`src/rtl/pong_pkg.sv`:
```
// Shared Pong definitions: FSM encoding, palette and default screen geometry.
// The geometry defaults are also used by the CRT controller's top level.
package pong_pkg;

   typedef enum logic [1:0] {
      IDLE = 2'd0,
      PLAY = 2'd1,
      MISS = 2'd2
   } state_t;

   localparam logic [2:0] BLACK = 3'b000;
   localparam logic [2:0] WHITE = 3'b111;
   localparam logic [2:0] GREEN = 3'b010;
   localparam logic [2:0] BLUE  = 3'b001;

   localparam int DEF_XRES        = 640;
   localparam int DEF_YRES        = 480;
   localparam int DEF_BALL        = 8;
   localparam int DEF_STEP        = 4;
   localparam int DEF_PADDLE_X    = 16;
   localparam int DEF_PADDLE_W    = 8;
   localparam int DEF_PADDLE_H    = 64;
   localparam int DEF_PADDLE_STEP = 8;
   localparam int DEF_MISS_FRAMES = 60;

endpackage

```
`src/rtl/pong_frame_tick.sv`:
```
// Frame tick: one-clock pulse on each falling edge of the active-low vsync.
// vsync_q resets high so no tick appears until a genuine falling edge.
module pong_frame_tick (
   input  logic clock,
   input  logic reset,
   input  logic vsync,
   output logic tick
);

   logic vsync_q;

   always_ff @(posedge clock or posedge reset) begin
      if (reset) vsync_q <= 1'b1;
      else       vsync_q <= vsync;
   end

   assign tick = vsync_q & ~vsync;

endmodule

```
`src/rtl/pong_ball_renderer.sv`:
```
// Pong game state (ball, paddle, score) advanced once per frame,
// plus the registered per-pixel colour lookup.
module pong_ball_renderer
   import pong_pkg::*;
#(
   parameter int XRES        = DEF_XRES,
   parameter int YRES        = DEF_YRES,
   parameter int BALL        = DEF_BALL,
   parameter int STEP        = DEF_STEP,
   parameter int PADDLE_X    = DEF_PADDLE_X,
   parameter int PADDLE_W    = DEF_PADDLE_W,
   parameter int PADDLE_H    = DEF_PADDLE_H,
   parameter int PADDLE_STEP = DEF_PADDLE_STEP,
   parameter int MISS_FRAMES = DEF_MISS_FRAMES
) (
   input  logic       clock,
   input  logic       reset,
   input  logic [9:0] xpos,
   input  logic [9:0] ypos,
   input  logic       vsync,
   input  logic       serve,
   input  logic       paddle_up,
   input  logic       paddle_down,
   output logic [2:0] rgb,
   output logic [3:0] hits,
   output logic [3:0] misses,
   output logic       playing
);

   localparam logic [10:0] XR = 11'(XRES);
   localparam logic [10:0] YR = 11'(YRES);
   localparam logic [10:0] BS = 11'(BALL);
   localparam logic [10:0] PX = 11'(PADDLE_X);
   localparam logic [10:0] PE = 11'(PADDLE_X + PADDLE_W);
   localparam logic [10:0] PH = 11'(PADDLE_H);

   localparam logic signed [10:0] ST   = 11'(STEP);
   localparam logic signed [10:0] XMAX = 11'(XRES - BALL);
   localparam logic signed [10:0] YMAX = 11'(YRES - BALL);
   localparam logic signed [10:0] PES  = 11'(PADDLE_X + PADDLE_W);

   localparam logic [9:0] CX    = 10'((XRES - BALL) / 2);
   localparam logic [9:0] CY    = 10'((YRES - BALL) / 2);
   localparam logic [9:0] PY0   = 10'((YRES - PADDLE_H) / 2);
   localparam logic [9:0] PMAX  = 10'(YRES - PADDLE_H);
   localparam logic [9:0] PSTEP = 10'(PADDLE_STEP);

   localparam int TW = $clog2(MISS_FRAMES);
   localparam logic [TW-1:0] TLAST = TW'(MISS_FRAMES - 1);

   state_t             state;
   logic [9:0]         ball_x, ball_y, paddle_y, pad_next;
   logic               dx, dy, tick, hit;
   logic [TW-1:0]      miss_timer;
   logic signed [10:0] sx, sy, nx, ny;
   logic [10:0]        px, py, bx, by, pdy;
   logic               in_ball, in_pad, off;

   pong_frame_tick u_tick (
      .clock (clock),
      .reset (reset),
      .vsync (vsync),
      .tick  (tick)
   );

   assign sx = $signed({1'b0, ball_x});
   assign sy = $signed({1'b0, ball_y});
   assign nx = dx ? sx + ST : sx - ST;
   assign ny = dy ? sy + ST : sy - ST;

   assign px  = {1'b0, xpos};
   assign py  = {1'b0, ypos};
   assign bx  = {1'b0, ball_x};
   assign by  = {1'b0, ball_y};
   assign pdy = {1'b0, paddle_y};

   // Overlap uses the pre-tick ball and paddle positions.
   assign hit = !dx && (nx <= PES) && (bx >= PE) &&
                (by + BS > pdy) && (by < pdy + PH);

   always_comb begin
      pad_next = paddle_y;
      if (paddle_up && !paddle_down)
         pad_next = (paddle_y < PSTEP) ? 10'd0 : paddle_y - PSTEP;
      else if (paddle_down && !paddle_up)
         pad_next = (paddle_y > PMAX - PSTEP) ? PMAX : paddle_y + PSTEP;
   end

   always_ff @(posedge clock or posedge reset) begin
      if (reset) begin
         state      <= IDLE;
         ball_x     <= CX;
         ball_y     <= CY;
         dx         <= 1'b1;
         dy         <= 1'b1;
         paddle_y   <= PY0;
         miss_timer <= '0;
         hits       <= '0;
         misses     <= '0;
         playing    <= 1'b0;
      end else if (tick) begin
         paddle_y <= pad_next;
         unique case (state)
            IDLE: begin
               ball_x <= CX;
               ball_y <= CY;
               if (serve) begin
                  state   <= PLAY;
                  playing <= 1'b1;
                  dx      <= 1'b1;
                  dy      <= 1'b1;
                  ball_x  <= CX + 10'(STEP);
                  ball_y  <= CY + 10'(STEP);
               end
            end
            PLAY: begin
               if (ny < 0) begin
                  ball_y <= 10'd0;
                  dy     <= 1'b1;
               end else if (ny > YMAX) begin
                  ball_y <= YMAX[9:0];
                  dy     <= 1'b0;
               end else begin
                  ball_y <= ny[9:0];
               end
               if (dx) begin
                  if (nx > XMAX) begin
                     ball_x <= XMAX[9:0];
                     dx     <= 1'b0;
                  end else begin
                     ball_x <= nx[9:0];
                  end
               end else if (hit) begin
                  ball_x <= PE[9:0];
                  dx     <= 1'b1;
                  if (hits != 4'hF) hits <= hits + 4'd1;
               end else if (nx < 0) begin
                  // Ball freezes where it left the field.
                  state      <= MISS;
                  playing    <= 1'b0;
                  miss_timer <= '0;
                  ball_y     <= ball_y;
                  if (misses != 4'hF) misses <= misses + 4'd1;
               end else begin
                  ball_x <= nx[9:0];
               end
            end
            MISS: begin
               if (miss_timer == TLAST) begin
                  state  <= IDLE;
                  ball_x <= CX;
                  ball_y <= CY;
               end else begin
                  miss_timer <= miss_timer + TW'(1);
               end
            end
            default: begin
               state   <= IDLE;
               playing <= 1'b0;
            end
         endcase
      end
   end

   assign off     = (px >= XR) || (py >= YR);
   assign in_ball = (px >= bx) && (px < bx + BS) &&
                    (py >= by) && (py < by + BS);
   assign in_pad  = (px >= PX) && (px < PE) &&
                    (py >= pdy) && (py < pdy + PH);

   always_ff @(posedge clock or posedge reset) begin
      if (reset)                          rgb <= BLACK;
      else if (off)                       rgb <= BLACK;
      else if (in_ball && state != MISS)  rgb <= WHITE;
      else if (in_pad)                    rgb <= GREEN;
      else                                rgb <= BLUE;
   end

endmodule

```
`config.mk`:
```
export PLATFORM = ihp-sg13g2
export DESIGN_NAME = pong_ball_renderer
export DESIGN_NICKNAME = d
export VERILOG_FILES = /design/src/rtl/pong_pkg.sv /design/src/rtl/pong_frame_tick.sv /design/src/rtl/pong_ball_renderer.sv
export SDC_FILE = /design/constraint.sdc
export NUM_CORES = 1
export LEC_CHECK = 0
export BUFFER_PORTS_ARGS = -buffer_cell sg13g2_buf_2
export CAP_MARGIN = 20
export CORE_MARGIN = 20
export CORE_UTILIZATION = 46
export CTS_BUF_LIST = sg13g2_buf_16
export DETAILED_ROUTE_END_ITERATION = 7
export PLACE_DENSITY = 0.74
export SYNTH_ARGS = -nofsm -noshare
export SYNTH_HDL_FRONTEND = slang
export SYNTH_HIERARCHICAL = 1
export SYNTH_SLANG_ARGS = --single-unit
```
`constraint.sdc`:
```
create_clock -name clock -period 1.55 [get_ports clock]
set_input_delay 0.3875 -clock clock [delete_from_list [all_inputs] [get_ports clock]]
set_output_delay 0.3875 -clock clock [all_outputs]
set_load 0.03 [all_outputs]
```
==> results of run 1 <==
layer usage:
| layer | vias up | wire (µm) | track usage (%) |
|---|---|---|---|
| Metal1 | 2516 | - | - |
| Metal3 | 185 | 7000 | 11.8 |
| Metal4 | 2 | 930 | 0.321 |
| Metal5 | - | 1 | 0 |
| Metal2 | 2224 | 9250 | 21.4 |
cell families after synthesis:
kind of cell              after synthesis  share of synthesized area [%]
DFF                                    45                           28.8
AOI/OAI and AO/OA                     193                           25.2
and+or+nand+nor                       280                           32.9
xor gates and xnor gates               10                           1.90
buffers and inverters                  99                           9.58
muxes                                   7                           1.66
synth_stat cells (10+ instances only):
cell,n,share of area [%]
o21ai_1,85,10
nor2_1,63,6.0
a21oi_1,56,6.6
nand2_1,51,4.8
dfrbpq_1,45,29
inv_1,45,3.2
buf_1,37,3.5
nand2b_1,29,3.4
a22oi_1,25,3.5
nand3_1,25,3.0
nor3_1,24,2.8
nor2b_1,22,2.6
a221oi_1,16,3.0
buf_2,14,1.7
nand4_1,12,1.7
a21o_1,10,1.7
power by group through the flow:
stage,registers [mW],clock network [mW],logic [mW]
after floorplan,1.99,0,2.09
after global placement,2.10,0,2.60
after detailed placement,2.11,0,2.70
after CTS,2.11,1.25,2.80
after global routing,2.15,1.31,3.29
final,2.12,1.23,3.01
worst paths after layout:
check	endpoint	slack, ps	depth (start not counted)
worst min-delay path	miss_timer[5]	290	1
min in group asynchronous	u_tick/vsync_q	430	2
worst max-delay path	hits[1]	-40	9
worst min register to register	miss_timer[5]	290	1
worst max register to register	hits[1]	-40	9
max in group asynchronous	ball_x[3]	550	4
repair_timing:
item                       4_1_cts  5_1_grt
setup buffers                    4       17
cloned                           0        0
pin swaps                       11       31
gates resized for setup         14       36
setup endpoints to repair       13       27
registers in the layout, indices dropped and copies added, names as in the netlist, 2 cells and up:
signal	flops
rgb	3
state	2
miss_timer	6
paddle_y	7
misses	4
hits	4
ball_x	8
ball_y	7
stage by stage:
| stage | cells | hold slack (ps) | TNS [ps] |
|---|---|---|---|
| after floorplan | 634 | 269 | 0 |
| after global routing | 766 | 323 | -1750 |
| after CTS | 750 | 299 | -99.7 |
| final | 766 | 293 | -121 |
| after detailed placement | 734 | 291 | -465 |
| after global placement | 734 | 286 | -34.0 |
critical path, cell delays in order, from the launching register on:
cell and delay (ps):
dfrbpq_2 190, buf_8 80, nor4_2 180, and3_1 180, a21oi_2 50, xnor2_1 120
o21ai_1 200, and3_2 230, nand4_1 110, mux2_1 130
area by class of cell:
| cell class | instances | area [µm²] | share of cell area (%) |
|---|---|---|---|
| Timing Repair Buffer | 174 | 1470 | 16.0 |
| Multi-Input combinational cell | 490 | 4810 | 52.5 |
| Clock buffer | 9 | 408 | 4.45 |
| Sequential cell | 45 | 2220 | 24.2 |
| Inverter | 45 | 247 | 2.69 |
| Clock inverter | 3 | 16.3 | 0.178 |
==> flow_summary_export.csv, run 1 <==
group,metric,value,unit
global_route,gr-usage-all-layers,8.08,%
cells_and_area,post-route-cell-area,9170,µm²
clock_tree,clock_tree_from_tritoncts,"done",
cells_and_area,design.final.nets,791,
cells_and_area,syn2layout_area_growth,19.8,%
logic_synthesis,synth-warning-count,4,
pwr,power.ir.vdd_worst,0.0149,V
pwr,power_frac_clock,19.3,%
logic_synthesis,synthDistinctLibCells,34,
logic_synthesis,post_synth_design_cell_area,7650,µm²
route,final_antenna_net_count,0,
outcome,status,"finished with violations",
floorplan,chipHeight,169,µm
sta,fmax,628,MHz
pwr,power.density,695,nW/µm²
sta,timing.slew.headroom,88.3,%
placement,post-dp-hpwl,13300,µm
clock_tree,cts_made_buffers,9,
critical_path,critPathKind,"register to register",
critical_path,cp-startpoint,"ball_x[4]",
clock_tree,cts_max_level,3,
sta,pins_over_their_fanout_limit,0,
cells_and_area,antennaDiodeCount,0,
global_route,largest_net_degree_at_the_start_of_global_routing,9,
global_route,globalRoute.totalOverflow,0,
clock_tree,worst_skew_pair.late_latency,160,ps
logic_synthesis,synth.avg_cell_area,12.1,µm²
sta,timing.final.ws_setup,-42.2,ps
critical_path,cp.required,1590,ps
placement,placed_cell_area,8370,µm²
pwr,swShare,36.1,%
global_route,antenna_found_initial,0,
cells_and_area,fillCellCount,942,
pwr,power.switching,2.30,mW
placement,post-place-ws,-74.2,ps
route,routedWlPerCell,22.4,µm
cells_and_area,most_used_cells_in_the_layout_excluding_fill_and_tap_cells,"112 x buf_1, 85 x o21ai_1, 61 x nor2_1",
floorplan,num_rows,33,
clock_tree,clockRootBuffer,"buf_16",
clock_tree,ctsHoldBuffers,0,
sta,final_cycle_share,103,%
critical_path,critPathLaunchType,"register",
route,drt_pre_antenna_iters,4,
sta,worst_pin_slew,292,ps
floorplan,die_area,28600,µm²
sta,setup-violations-final,6,
clock_tree,ctsLongestPathBuffers,2,
sta,finalHoldViolations,0,
logic_synthesis,dominantRegCellSynth,"dfrbpq_1",
critical_path,crit_arrival,1640,ps
critical_path,cp_max_fo,5,
logic_synthesis,synth.yosys.seq_area_share,28.8,%
critical_path,worstReg2RegStart,"ball_x[4]",
route,drt_iter0_markers,367,
floorplan,num_tap_cells,0,
critical_path,endpoint_kind,"register",
pwr,power.internal,4.07,mW
clock_tree,clkSlewWorstSetupHoldPaths,20,ps
route,drt-total-wl,17200,µm
cells_and_area,layout_commonest_cell,"buf_1",
global_route,grt_pass1_vias,4656,
floorplan,core_area,16000,µm²
sta,finalMaxSlewViolations,0,
route,routed_via_density,6.43,
worst_hold_path,hold_path_class,"register to register",
route,drc,0,
placement,io_buffers,33,
logic_synthesis,mappedNetlistNets,660,
sta,timing.clock.skew,3.66,ps
cells_and_area,layout-drive-gt1-share,13.8,%
logic_synthesis,syn_inst,634,
outcome,failed_checks,"negative setup slack",
cells_and_area,utilization,57.1,%
logic_synthesis,postSynthRegisterBits,45,
global_route,grt_first_pass_wirelength,27700,µm
run,reported_max_cap_violation_count,0,
route,routed-via-count,4927,
worst_hold_path,hold_path.startpoint,"miss_timer[5]",
pwr,p_seq_share,33.3,%
floorplan,initial_core_util,47.7,%
pwr,combPwrFrac,47.3,%
floorplan,die_x,169,µm
floorplan,top_level_ports,38,
pwr,static-leakage-power,475,nW
placement,finalWeightedCongestion,0.496,
pwr,total_power,6.37,mW
sta,grt_setup_unrepaired,"true",
clock_tree,numClockSinks,45,
sta,final_period_minus_worst_setup_slack,1590,ps
Power figures use the tool's default switching activity.
==> inputs of run 2 (changes only) <==
- CORE_MARGIN: 20 -> 17
- GPL_TIMING_DRIVEN: default -> 0
==> flow_summary_export.csv, run 2 (same netlist as run 1, synthesis figures left out) <==
group,metric,value,unit
outcome,status,"finished with violations",
outcome,failed_checks,"negative setup slack",
placement,placed_cell_area,8150,µm²
placement,io_buffers,25,
pwr,combPwrFrac,51.3,%
clock_tree,numClockSinks,45,
clock_tree,clock_tree_from_tritoncts,"done",
cells_and_area,seq_area,2220,µm²
sta,pins_over_their_fanout_limit,0,
critical_path,r2r-end,"ball_x[3]",
floorplan,core_area,16000,µm²
route,final_antenna_net_count,0,
clock_tree,cts_max_level,3,
route,metal4_wirelength,1750,µm
critical_path,worstReg2RegStart,"dx",
global_route,grt_first_pass_wirelength,29900,µm
floorplan,chipHeight,163,µm
route,routed_via_density,6.88,
pwr,total_power,6.78,mW
placement,post-dp-hpwl,13400,µm
cells_and_area,syn2layout_area_growth,23.8,%
floorplan,top_level_ports,38,
global_route,gr-usage-all-layers,9.52,%
route,drt_iter0_markers,506,
pwr,power.switching,2.49,mW
cells_and_area,flip_flop_count_of_the_largest_register_all_copies_and_words_added,8,
global_route,globalRoute.totalOverflow,0,
sta,timing.slew.headroom,88.4,%
cells_and_area,most_used_cells_in_the_layout_excluding_fill_and_tap_cells,"88 x buf_1, 85 x o21ai_1, 54 x nor2_1",
placement,dp_cells,697,
pwr,power.internal,4.30,mW
critical_path,endpoint_kind,"register",
cells_and_area,utilization,59.0,%
route,wl_metal3,7770,µm
critical_path,worst_r2r_path_depth,12,
critical_path,r2r_setup_slack,-190,ps
route,wl_metal2,9700,µm
floorplan,die_x,163,µm
sta,final_cycle_share,112,%
cells_and_area,post-route-cell-area,9470,µm²
critical_path,cp_max_fo,8,
floorplan,die_area,26600,µm²
clock_tree,ctsLongestPathBuffers,2,
route,drt-total-wl,19200,µm
cells_and_area,antennaDiodeCount,0,
cells_and_area,top_regs,"ball_x x8, ball_y x7, paddle_y x7",
global_route,largest_net_degree_at_the_start_of_global_routing,9,
floorplan,num_rows,33,
pwr,static-leakage-power,471,nW
run,reported_max_cap_violation_count,0,
route,routedWlPerCell,25.4,µm
placement,finalWeightedCongestion,0.472,
sta,grt_setup_unrepaired,"true",
cells_and_area,top_register,"ball_x",
critical_path,cp.required,1600,ps
floorplan,initial_core_util,47.7,%
cells_and_area,layout_commonest_cell,"buf_1",
clock_tree,clockRootBuffer,"buf_16",
worst_hold_path,hold_path_class,"register to register",
floorplan,num_tap_cells,0,
critical_path,critPathLaunchType,"register",
critical_path,crit_arrival,1780,ps
clock_tree,cts_made_buffers,9,
worst_hold_path,hold_path.startpoint,"miss_timer[5]",
cells_and_area,finalNonFillerCells,758,
critical_path,critPathKind,"register to register",
worst_hold_path,end_of_the_worst_hold_path,"miss_timer[5]",
worst_hold_path,hold-path-cell-count,1,
sta,timing.final.ws_setup,-187,ps
route,routed-via-count,5213,
cells_and_area,layout-drive-gt1-share,18.6,%
sta,fmax,576,MHz
global_route,antenna_found_initial,0,
sta,timing.clock.skew,3.36,ps
route,drc,0,
pwr,power.density,716,nW/µm²
sta,final_period_minus_worst_setup_slack,1740,ps
global_route,grt_pass1_vias,4882,
cells_and_area,design.final.nets,783,
cells_and_area,fillCellCount,893,
pwr,power_frac_clock,18.4,%
pwr,power.ir.vdd_worst,0.0219,V
sta,finalMaxSlewViolations,0,
route,drt_pre_antenna_iters,5,
sta,worst_pin_slew,291,ps
sta,setup-violations-final,12,
clock_tree,clkSlewWorstSetupHoldPaths,20,ps
cells_and_area,multi_input_gate_area_in_the_final_layout,4900,µm²
clock_tree,worst_skew_pair.late_latency,160,ps
pwr,swShare,36.6,%
sta,finalHoldViolations,0,
pwr,p_seq_share,30.3,%
## run 2: worst max-delay path, cell delays in order, from the launching register on
cell      delay (ps)
dfrbpq_2         200
buf_2            100
buf_8             90
and4_1           170
a22oi_1          130
a221oi_1         250
nand2b_1         150
o21ai_1          110
and3_1           120
buf_8             90
buf_8             70
nor3_2            80
nand2b_1          80
## run 2: power by group through the flow
stage	logic (mW)	registers, mW	clock network (mW)
final	3.48	2.06	1.24
after global routing	3.77	2.08	1.30
after CTS	3.10	1.99	1.26
after detailed placement	2.76	2.00	0
after global placement	2.57	1.99	0
after floorplan	2.09	1.99	0
## run 2: worst max path at each step
| stage | from | endpoint | slack (ps) | cells past startpoint |
|---|---|---|---|---|
| floorplan | ball_x[3] | hits[1] | 20 | 10 |
| global placement | vsync | ball_x[6] | -360 | 9 |
| detailed placement | ball_x[3] | ball_x[4] | -530 | 12 |
| CTS | ball_x[4] | hits[1] | -90 | 12 |
| global route | dx | ball_x[3] | -250 | 12 |
| finish | dx | ball_x[3] | -190 | 12 |
## run 2: per-layer routing
metal	global-route usage (%)	share of wire, %
Metal2	24.3	50
Metal3	14.2	40
Metal4	0.825	9.1
Metal5	0	0.13
## run 2: repair_timing
action,CTS,global route
setup buffers,37,28
hold buffers,0,0
endpoints found under the setup margin,34,37
cloned,0,0
pin swaps,38,40
gates resized for setup,55,68
## run 2: layout make-up
cell class | instances | area share, %
clock inverter | 3 | 0.172
timing repair buffer | 121 | 12.9
clock buffer | 9 | 4.31
inverter | 45 | 2.62
multi-input combinational | 490 | 51.7
buffer | 45 | 4.83
sequential | 45 | 23.5
## run 2: through the flow
step                      setup slack (ps)  hold WS, ps  setup TNS, ps
after floorplan                       20.9          269              0
after global placement                -363          284         -14250
after detailed placement              -527          290         -10550
after CTS                            -89.0          298           -383
after global routing                  -252          323          -3210
final                                 -187          299          -1430
==> inputs of run 3 (changes only) <==
- PLACE_DENSITY: 0.74 -> 0.73
- SYNTH_HIERARCHICAL: 1 -> default
==> flow_summary_export.csv, run 3 <==
group,metric,value,unit
cells_and_area,design.final.nets,894,
global_route,largest_net_degree_at_the_start_of_global_routing,9,
worst_hold_path,hold-path-cell-count,1,
floorplan,num_tap_cells,0,
logic_synthesis,synth.top_cells.by_count,"96 x o21ai_1, 70 x a21oi_1, 68 x nor2_1, 59 x nand2_1, 45 x dfrbpq_1",
critical_path,critical-path-max-stage-delay,260,ps
clock_tree,ctsLongestPathBuffers,2,
clock_tree,numClockSinks,45,
logic_synthesis,synth.yosys.seq_area_share,27.5,%
logic_synthesis,synth-warning-count,1,
cells_and_area,most_used_cells_in_the_layout_excluding_fill_and_tap_cells,"143 x buf_1, 96 x o21ai_1, 61 x buf_2, 61 x nor2_1, 57 x a21oi_1",
outcome,status,"finished with violations",
pwr,power.density,740,nW/µm²
global_route,grt_pass1_vias,5418,
critical_path,critPathLaunchType,"register",
critical_path,r2r-end,"dx",
critical_path,endpoint_kind,"register",
sta,finalHoldViolations,0,
sta,pins_over_their_fanout_limit,0,
global_route,gr-usage-all-layers,10.6,%
placement,io_buffers,25,
sta,grt_setup_unrepaired,"true",
sta,setup-violations-final,25,
floorplan,initial_core_util,47.5,%
placement,dp_cells,741,
logic_synthesis,synth.avg_cell_area,11.9,µm²
clock_tree,worst_skew_pair.late_latency,160,ps
placement,post-dp-hpwl,15300,µm
logic_synthesis,syn_inst,674,
run,reported_max_cap_violation_count,0,
floorplan,num_rows,34,
worst_hold_path,hold_path.startpoint,"miss_timer[1]",
worst_hold_path,end_of_the_worst_hold_path,"miss_timer[1]",
critical_path,critical_path.slowest_cell,"a221oi_1",
sta,worst_pin_slew,367,ps
critical_path,path_cells,"nor2b_2, buf_8, buf_16, and3_2, o21ai_1, a221oi_1, and2_1, or4_1, buf_2, buf_1, o21ai_1, a22oi_1",
critical_path,worstReg2RegStart,"ball_y[4]",
global_route,globalRoute.totalOverflow,0,
cells_and_area,flip_flop_count_of_the_largest_register_all_copies_and_words_added,8,
logic_synthesis,dominantRegCellSynth,"dfrbpq_1",
logic_synthesis,synth_top_cell_area_share,27.5,%
logic_synthesis,post_synth_design_cell_area,8020,µm²
cells_and_area,layout-drive-gt1-share,20.8,%
route,drt_iter0_markers,626,
clock_tree,cts_max_level,3,
floorplan,die_x,166,µm
route,drc,0,
floorplan,die_area,27600,µm²
sta,final_period_minus_worst_setup_slack,1750,ps
route,metal4_wirelength,2730,µm
cells_and_area,post-route-cell-area,10700,µm²
critical_path,worst_r2r_path_depth,12,
critical_path,crit_arrival,1780,ps
critical_path,critPathKind,"register to register",
placement,placed_cell_area,8570,µm²
route,wl_metal3,9150,µm
critical_path,cp_max_fo,8,
critical_path,cp.required,1580,ps
clock_tree,ctsHoldBuffers,0,
clock_tree,clock_tree_from_tritoncts,"done",
route,wl_metal2,10900,µm
sta,finalMaxSlewViolations,0,
critical_path,r2r_setup_slack,-200,ps
sta,setup_tns,-2390,ps
logic_synthesis,synth_most_common_cell,"o21ai_1",
route,drt-total-wl,22900,µm
pwr,static-leakage-power,467,nW
route,routed-via-count,5857,
cells_and_area,syn2layout_area_growth,33.2,%
logic_synthesis,synth_top_cells_by_area,"dfrbpq_1 27%, o21ai_1 11%, a21oi_1 7.9%",
logic_synthesis,mappedNetlistNets,700,
cells_and_area,utilization,63.2,%
route,final_antenna_net_count,0,
sta,final_cycle_share,113,%
route,routed_via_density,6.71,
floorplan,top_level_ports,38,
sta,fmax,572,MHz
logic_synthesis,synthDistinctLibCells,35,
sta,timing.final.ws_setup,-200,ps
global_route,antenna_found_initial,0,
floorplan,core_area,16900,µm²
placement,finalWeightedCongestion,0.482,
clock_tree,clockRootBuffer,"buf_16",
clock_tree,clkSlewWorstSetupHoldPaths,20,ps
worst_hold_path,hold_path_class,"register to register",
cells_and_area,finalNonFillerCells,873,
global_route,grt_first_pass_wirelength,34900,µm
sta,timing.clock.skew,4.01,ps
route,routedWlPerCell,26.2,µm
route,drt_pre_antenna_iters,5,
cells_and_area,top_register,"ball_x",
critical_path,cp_common_cell,"o21ai_1",
outcome,failed_checks,"negative setup slack",
cells_and_area,top_regs,"ball_x x8, ball_y x7, paddle_y x7",
pwr,power.ir.vdd_worst,0.0151,V
clock_tree,cts_made_buffers,9,
logic_synthesis,synth.largest_area_cell,"dfrbpq_1",
cells_and_area,antennaDiodeCount,0,
cells_and_area,layout_commonest_cell,"buf_1",
sta,timing.slew.headroom,85.3,%
logic_synthesis,postSynthRegisterBits,45,
floorplan,chipHeight,166,µm
==> run 3: how the worst max path moves through the flow <==
stage,start,endpoint,slack [ps],depth (start not counted)
after floorplan,ball_y[4],hits[1],-7,9
after global placement,reset,ball_x[6],-310,2
after detailed placement,ball_x[2],miss_timer[4],-460,11
after CTS,ball_y[4],hits[1],-110,10
after global routing,ball_y[4],dx,-270,12
final,ball_y[4],dx,-200,12
==> run 3: timing repair <==
item / 4_1_cts / 5_1_grt
resized for setup: 105 / 57
pin swaps: 57 / 47
setup buffers: 96 / 41
setup endpoints to repair: 33 / 37
==> run 3: worst max-delay path, delay by kind of cell (launching register included) <==
kind	cells	cell delay [ps]
DFF	1	200
and+or+nand+nor	4	580
buffers and inverters	4	330
AOI/OAI and AO/OA	4	510
==> run 3: cells by family after synthesis <==
family                 Yosys count  share of synthesized area [%]
AND/OR/NAND/NOR                311                           35.0
AO/OA/AOI/OAI                  216                           26.8
buffers and inverters           93                           8.82
flip-flops                      45                           27.5
XOR/XNOR                         5                          0.905
multiplexers                     4                          0.905
==> run 3: metrics by stage <==
stage	setup WS (ps)	hold slack (ps)	power, mW
after global routing	-273	311	8.36
final	-200	306	7.91
after detailed placement	-462	291	5.25
after global placement	-311	285	5.01
after floorplan	-6.87	269	4.41
after CTS	-107	292	7.41
==> run 3: routing by layer <==
metal	part of all wire [%]	track usage, %	vias up
Metal5	0.51	0.0630	-
Metal1	-	-	2802
Metal3	40	15.3	429
Metal2	48	27.9	2613
Metal4	12	0.821	13
==> run 3: area by class of cell <==
| type | instances | area (µm²) |
|---|---|---|
| clock buffer | 9 | 408 |
| fill | 862 | 6220 |
| clock inverter | 7 | 38.1 |
| inverter | 39 | 223 |
| sequential | 45 | 2220 |
| timing repair buffer | 190 | 1920 |
| multi-input combinational | 536 | 5410 |
| buffer | 47 | 466 |
==> run 3: power breakdown <==
| part | internal, mW | total, mW | switching, mW |
|---|---|---|---|
| Clock | 0.858 | 1.27 | 0.411 |
| Sequential | 1.95 | 2.11 | 0.160 |
| Combinational | 2.03 | 4.53 | 2.50 |
| Total | 4.84 | 7.91 | 3.07 |
